[src/rtl/fifo_controller.sv]
// fifo_controller
// Single-clock FIFO sequencer that treats an external dpram as circular storage.
// It owns the wrap-bit pointers, the occupancy count and the push/pop handshakes.
// Reads are show-ahead: the head word appears on out_data straight from the
// asynchronous RAM read port whenever the FIFO is not empty.
module fifo_controller #(
   parameter int ADDR_WIDTH         = 8,
   parameter int DATA_WIDTH         = 8,
   parameter int ALMOST_FULL_LEVEL  = 252,
   parameter int ALMOST_EMPTY_LEVEL = 4
) (
   input  logic                  clock,
   input  logic                  reset_n,
   input  logic                  flush,
   input  logic [DATA_WIDTH-1:0] in_data,
   input  logic                  in_valid,
   output logic                  in_ready,
   output logic [DATA_WIDTH-1:0] out_data,
   output logic                  out_valid,
   input  logic                  out_ready,
   output logic [ADDR_WIDTH:0]   level,
   output logic                  almost_full,
   output logic                  almost_empty,
   output logic [ADDR_WIDTH-1:0] ram_write_address,
   output logic [DATA_WIDTH-1:0] ram_write_data,
   output logic                  ram_write,
   output logic [ADDR_WIDTH-1:0] ram_read_address,
   input  logic [DATA_WIDTH-1:0] ram_read_data
);

   localparam int PTR_WIDTH = ADDR_WIDTH + 1;

   localparam logic [PTR_WIDTH-1:0] PTR_ZERO = {PTR_WIDTH{1'b0}};
   localparam logic [PTR_WIDTH-1:0] PTR_ONE  = {{(PTR_WIDTH-1){1'b0}}, 1'b1};
   localparam logic [PTR_WIDTH-1:0] AF_LEVEL = PTR_WIDTH'(ALMOST_FULL_LEVEL);
   localparam logic [PTR_WIDTH-1:0] AE_LEVEL = PTR_WIDTH'(ALMOST_EMPTY_LEVEL);

   // Pointer advance; the carry into the MSB is the wrap bit.
   function automatic logic [PTR_WIDTH-1:0] ptr_inc(input logic [PTR_WIDTH-1:0] ptr);
      return ptr + PTR_ONE;
   endfunction

   // Full when the RAM addresses match but the wrap bits differ.
   function automatic logic ptr_full(input logic [PTR_WIDTH-1:0] wp,
                                     input logic [PTR_WIDTH-1:0] rp);
      return (wp[ADDR_WIDTH-1:0] == rp[ADDR_WIDTH-1:0]) &&
             (wp[ADDR_WIDTH] != rp[ADDR_WIDTH]);
   endfunction

   logic [PTR_WIDTH-1:0] wr_ptr_r;
   logic [PTR_WIDTH-1:0] rd_ptr_r;
   logic [PTR_WIDTH-1:0] level_r;
   logic [PTR_WIDTH-1:0] wr_ptr_nxt_s;
   logic [PTR_WIDTH-1:0] rd_ptr_nxt_s;
   logic [PTR_WIDTH-1:0] level_nxt_s;
   logic                 empty_s;
   logic                 full_s;
   logic                 in_ready_s;
   logic                 out_valid_s;
   logic                 push_s;
   logic                 pop_s;

   assign empty_s     = (wr_ptr_r == rd_ptr_r);
   assign full_s      = ptr_full(wr_ptr_r, rd_ptr_r);

   // Flush and reset both mask pushes so no RAM write leaks out in a clearing cycle.
   assign in_ready_s  = !full_s && !flush && reset_n;
   assign out_valid_s = !empty_s;
   assign push_s      = in_valid && in_ready_s;
   assign pop_s       = out_valid_s && out_ready;

   assign in_ready          = in_ready_s;
   assign out_valid         = out_valid_s;
   assign out_data          = ram_read_data;
   assign ram_read_address  = rd_ptr_r[ADDR_WIDTH-1:0];
   assign ram_write         = push_s;
   assign ram_write_address = wr_ptr_r[ADDR_WIDTH-1:0];
   assign ram_write_data    = in_data;
   assign level             = level_r;
   assign almost_full       = (level_r >= AF_LEVEL);
   assign almost_empty      = (level_r <= AE_LEVEL);

   // Next pointer and occupancy values; flush wins over any push or pop.
   always_comb begin
      wr_ptr_nxt_s = wr_ptr_r;
      rd_ptr_nxt_s = rd_ptr_r;
      level_nxt_s  = level_r;
      if (flush) begin
         wr_ptr_nxt_s = PTR_ZERO;
         rd_ptr_nxt_s = PTR_ZERO;
         level_nxt_s  = PTR_ZERO;
      end else begin
         if (push_s) begin
            wr_ptr_nxt_s = ptr_inc(wr_ptr_r);
         end else begin
            wr_ptr_nxt_s = wr_ptr_r;
         end
         if (pop_s) begin
            rd_ptr_nxt_s = ptr_inc(rd_ptr_r);
         end else begin
            rd_ptr_nxt_s = rd_ptr_r;
         end
         case ({push_s, pop_s})
            2'b10:   level_nxt_s = level_r + PTR_ONE;
            2'b01:   level_nxt_s = level_r - PTR_ONE;
            default: level_nxt_s = level_r;
         endcase
      end
   end

   // Pointer and occupancy registers with synchronous active-low reset.
   always_ff @(posedge clock) begin
      if (!reset_n) begin
         wr_ptr_r <= PTR_ZERO;
         rd_ptr_r <= PTR_ZERO;
         level_r  <= PTR_ZERO;
      end else begin
         wr_ptr_r <= wr_ptr_nxt_s;
         rd_ptr_r <= rd_ptr_nxt_s;
         level_r  <= level_nxt_s;
      end
   end

endmodule
[config.mk]
export PLATFORM = asap7
export DESIGN_NAME = fifo_controller
export DESIGN_NICKNAME = d
export VERILOG_FILES = /design/src/rtl/fifo_controller.sv
export SDC_FILE = /design/constraint.sdc
export NUM_CORES = 1
export LEC_CHECK = 0
export ABC_AREA = 0
export BUFFER_PORTS_ARGS = -buffer_cell BUFx4_ASAP7_75t_R
export CORE_UTILIZATION = 53
export CORNER = BC
export DETAILED_ROUTE_END_ITERATION = 6
export GPL_ROUTABILITY_DRIVEN = 0
export PLACE_DENSITY_LB_ADDON = 0.12
export REMOVE_ABC_BUFFERS = 1
export SETUP_SLACK_MARGIN = 10.0
export SLEW_MARGIN = 20
export SYNTH_ARGS = -nofsm -noshare
export SYNTH_HDL_FRONTEND = slang
export SYNTH_SLANG_ARGS = --single-unit
[constraint.sdc]
# times in ps, capacitances in fF
create_clock -name clock -period 370 [get_ports clock]
set_input_delay 74 -clock clock [delete_from_list [all_inputs] [get_ports clock]]
set_output_delay 74 -clock clock [all_outputs]
set_load 5 [all_outputs]
# Yosys cells after proc, flatten, opt, wreduce, memory -nomap -nowiden
# Cells that the tools add are included.
# classes
addsub	4
n_lt_le_gt_ge	2
n_eq_ne	5
n_mux	1
n_bitwise	1
reduce_logical	10
# ops
operator	count
$add A9 B1 Y9 const B	3
$pmux W9 S2	1
$eq A9 B9 Y1	1
$ge A9 B8 Y1 const B	1
$le A9 B3 Y1 const B	1
$sub A9 B1 Y9 const B	1
$eq A8 B8 Y1	1
$logic_and A1 B1 Y1	5
$logic_not A1 Y1	3
$eq A2 B1 Y1 const B	1
$eq A2 B2 Y1 const B	1
$reduce_bool A2 Y1	1
$reduce_or A2 Y1	1
$ne A1 B1 Y1	1
$not A1 Y1	1
# totals
ff_bits	27
inputBits	21
output_inout_bits	46
word_cells	26

# Logic depth before layout (Yosys ltp)
# depth
ltp_word	8
mapped_depth	12
depth_no_buf	10

# Worst setup path after synthesis
# Ideal clock, no wire load.
# synth_path
path_type	input to register
start	in reset_n
end	reg level_r[6], in the netlist level[6]
setup_time_ps	15.1
t_arrival_ps	292.9
required_ps	354.9
setup_slack_ps	61.9
cell_stages	11
n_path_buf	1
cell_sequence	INVx1 OR3x1 AO31x2 BUFx3 NAND2x1 INVx1 FAx1 AND3x1 AND5x1 OA21x2 OA31x2
# synth_via
elab_chain_cells	4
word_cells_on_any_way	8
classes_between	eq/ne: 2; mux: 1; bitwise: 1; reduce/logical: 4
# synth_rtl
item	line_no	text
start, declared	13	input logic reset_n,
$logic_and A1 B1 Y1	67	assign in_ready_s = !full_s && !flush && reset_n;
$logic_and A1 B1 Y1	69	assign push_s = in_valid && in_ready_s;
$eq A2 B1 Y1 / $eq A2 B2 Y1 (equally long branches)	103	case ({push_s, pop_s})
$pmux W9 S2 / $reduce_bool A2 Y1 (equally long branches)	n/a	
end signal, assigned	120	level_r <= level_nxt_s;
end, declared	52	logic [PTR_WIDTH-1:0] level_r;
# Parallel ways exist; a longest one is shown, timed or not.
# A chain may end at the register's enable or synchronous reset.

# Worst setup path after layout
# layout_path
start	reg wr_ptr_r[2]
end	out ram_write
# layout_via
elab_chain_cells	6
# layout_rtl
item	line_no	text
start, declared	50	logic [PTR_WIDTH-1:0] wr_ptr_r;
start signal, assigned	118	wr_ptr_r <= wr_ptr_nxt_s;
$eq A8 B8 Y1	46	return (wp[ADDR_WIDTH-1:0] == rp[ADDR_WIDTH-1:0]) &&
$logic_and A1 B1 Y1	46	
$logic_not A1 Y1	67	
$logic_and A1 B1 Y1 (2 in series)	67	
$logic_and A1 B1 Y1	69	
end, declared	26	output logic ram_write,
# No other way between the ends.

==> results.json <==
{
  "first_pass_iters": 3,
  "dieArea_sq_um": 89.1,
  "syn_inst": 243,
  "path_class": "reg -> out",
  "die_h_microns": 9.44,
  "pin_count": 67,
  "finalSetupTns_ps": 0,
  "fin_nets": 264,
  "cts_setup_buffers": 0,
  "area_growth_syn_to_layout_pct": 7.55,
  "placed_cell_area_sq_um": 31.1,
  "htreeDepth": 1,
  "syn_avg_cell_area_sq_um": 0.121,
  "vias": 1920,
  "rsz0062_at_grt": "false",
  "rows": 27,
  "synthArstFlopShare_pct": 0,
  "cts_tree": "done",
  "yosys.area.top_type": "DFFHQNx1",
  "wl_per_cell_microns": 1.75,
  "yosysMostFrequentCell": "BUFx2",
  "port_buffers": 34,
  "num-fill-cells": 315,
  "routed_wl_microns": 515,
  "cts_hold_buf": 0,
  "final_cell_area_sq_um": 31.6,
  "synth.area.top_cells": "DFFHQNx1, BUFx2, XNOR2x2",
  "maxCapViolCount": 0,
  "critical_path_required_ps": 296,
  "end_kind": "primary output",
  "layout-drive-gt1-share_pct": 37.8,
  "fin_skew_ps": 3.56,
  "synthDominantCellAreaShare_pct": 26.8,
  "fin_crit_sh_pct": 86.1,
  "core-area_sq_um": 53.9,
  "ir_drop_uv": 1410,
  "clk_pin_slew_ps": 35,
  "cts.root.buffer_cell": "BUFx2",
  "ys_top_cells_by_count": "BUFx2, INVx1, DFFHQNx1, AND3x1, XNOR2x2",
  "grt_pass1_wl_microns": 805,
  "drc": 0,
  "drv_slew": 0,
  "antenna_cells": 0,
  "ys.flop_type": "DFFHQNx1",
  "powerDensity_mw_per_mm2": 6310,
  "crit_arrival_ps": 244,
  "relSlewSlack_pct": 75.5,
  "timing.fmax_ghz": 3.14,
  "dpl.hpwl_microns": 401,
  "synth_area_sq_um": 29.4,
  "post-route-min-period_ps": 318,
  "track_usage_pct": 7.04,
  "drtAntennaViolNets": 0,
  "grt_overflow": 0,
  "hold_violations": 0,
  "setup_viol": 0,
  "cts_buffer_depth": 2,
  "worst_slew_pin_slew_ps": 78.3,
  "synth-seq-cells": 27,
  "clock_latency_ps": 39,
  "ctsResizeCount": 0,
  "ys_types": 33,
  "leakagePower_uw": 0.0220,
  "ys_warn_count": 1,
  "grt_max_degree": 28,
  "die_width_microns": 9.44,
  "status": "finished, final reports clean",
  "min_path_type": "reg -> reg",
  "drt_iter0_markers": 34,
  "numCtsBuffers": 3,
  "grt_pass1_vias": 1816,
  "ys_seq_area_share_pct": 26.8,
  "start_util_pct": 54.4,
  "start_kind": "register",
  "drt-vias-per-instance": 6.51,
  "cts_sinks": 27,
  "crit_fanout": 15
}
[worst max-delay path, stage by stage, from the launching register on]
cell	delay, ps
DFFHQNx1	58
XNOR2x2	27
AND4x1	31
AO31x2	20
BUFx3	25
INVx5	13
BUFx4	25
[power by group]
part | total, uW | internal (uW) | switching, uW
logic | 22.5 | 10.5 | 12.0
registers | 112 | 110 | 1.36
clock network | 64.9 | 29.7 | 35.2
[registers in the layout (all words and copies together) (netlist names)]
name / count
level: 9
rd_ptr_r: 9
wr_ptr_r: 9
[layout by cell type, fill, tap and decap left out]
cell,count
OR2x2,2
BUFx3,2
BUFx2,3
OA211x2,2
BUFx4,34
AOI211x1,2
INVx5,1
AOI21x1,4
NOR2x1,2
INVx1,33
FAx1,1
AO31x2,2
XOR2x2,9
AND5x1,2
AND4x1,5
BUFx12,1
OR3x1,13
DFFHQNx1,27
OAI21x1,9
AND3x2,1
AO21x1,5
NAND2x1,5
XNOR2x2,15
NOR3x1,3
NAND3x1,1
AND4x2,1
AND2x2,11
OR5x1,7
AND3x1,20
OA31x2,2
XNOR2x1,4
OR4x1,7
OA21x2,5
[final cells by class]
class | instances | area (sq um) | share of cell area [%]
inverter | 34 | 1.55 | 4.90
tap | 54 | 1.57 | 4.99
timing repair buffer | 36 | 3.65 | 11.5
multi-input combinational | 140 | 16.5 | 52.2
clock buffer | 4 | 0.452 | 1.43
sequential | 27 | 7.87 | 24.9
[routing by layer]
layer	GRT usage, %	wire length [microns]	share of wire, %	vias to the layer above
M1	-	-	-	771
M2	13.5	181	35	994
M3	14.5	246	48	88
M4	3.10	49	9.5	47
M5	2.37	30	5.8	16
M6	1.49	7	1.4	4
M7	0	0	0	-
[kinds of logic after synthesis]
| logic type | share of synthesized area (%) |
|---|---|
| xor+xnor | 15.5 |
| simple gates | 26.5 |
| fa+ha+maj | 0.695 |
| buf+inv | 17.0 |
| compound gates | 13.5 |
| flops | 26.8 |
[final timing paths]
kind         cells past startpoint        start     endpoint  slack [ps]
max                              6  wr_ptr_r[2]    ram_write          52
min                              2  rd_ptr_r[8]  rd_ptr_r[8]          56
max reg2reg                     10  wr_ptr_r[5]     level[6]          54
min reg2reg                      2  rd_ptr_r[8]  rd_ptr_r[8]          56
[stage by stage]
step | total power (uW) | hold WS, ps | setup WS, ps | utilization [%] | instances
floorplan | 132 | 51.9 | 60.5 | - | 201
global placement | 139 | 53.8 | 58.5 | 57.7 | 291
detailed placement | 139 | 54.7 | 54.9 | 57.7 | 291
CTS | 200 | 56.2 | 53.2 | 58.5 | 295
global route | 204 | 58.5 | 42.8 | 58.5 | 295
finish | 199 | 56.1 | 51.6 | 58.5 | 295
Power figures use the tool's default switching activity.
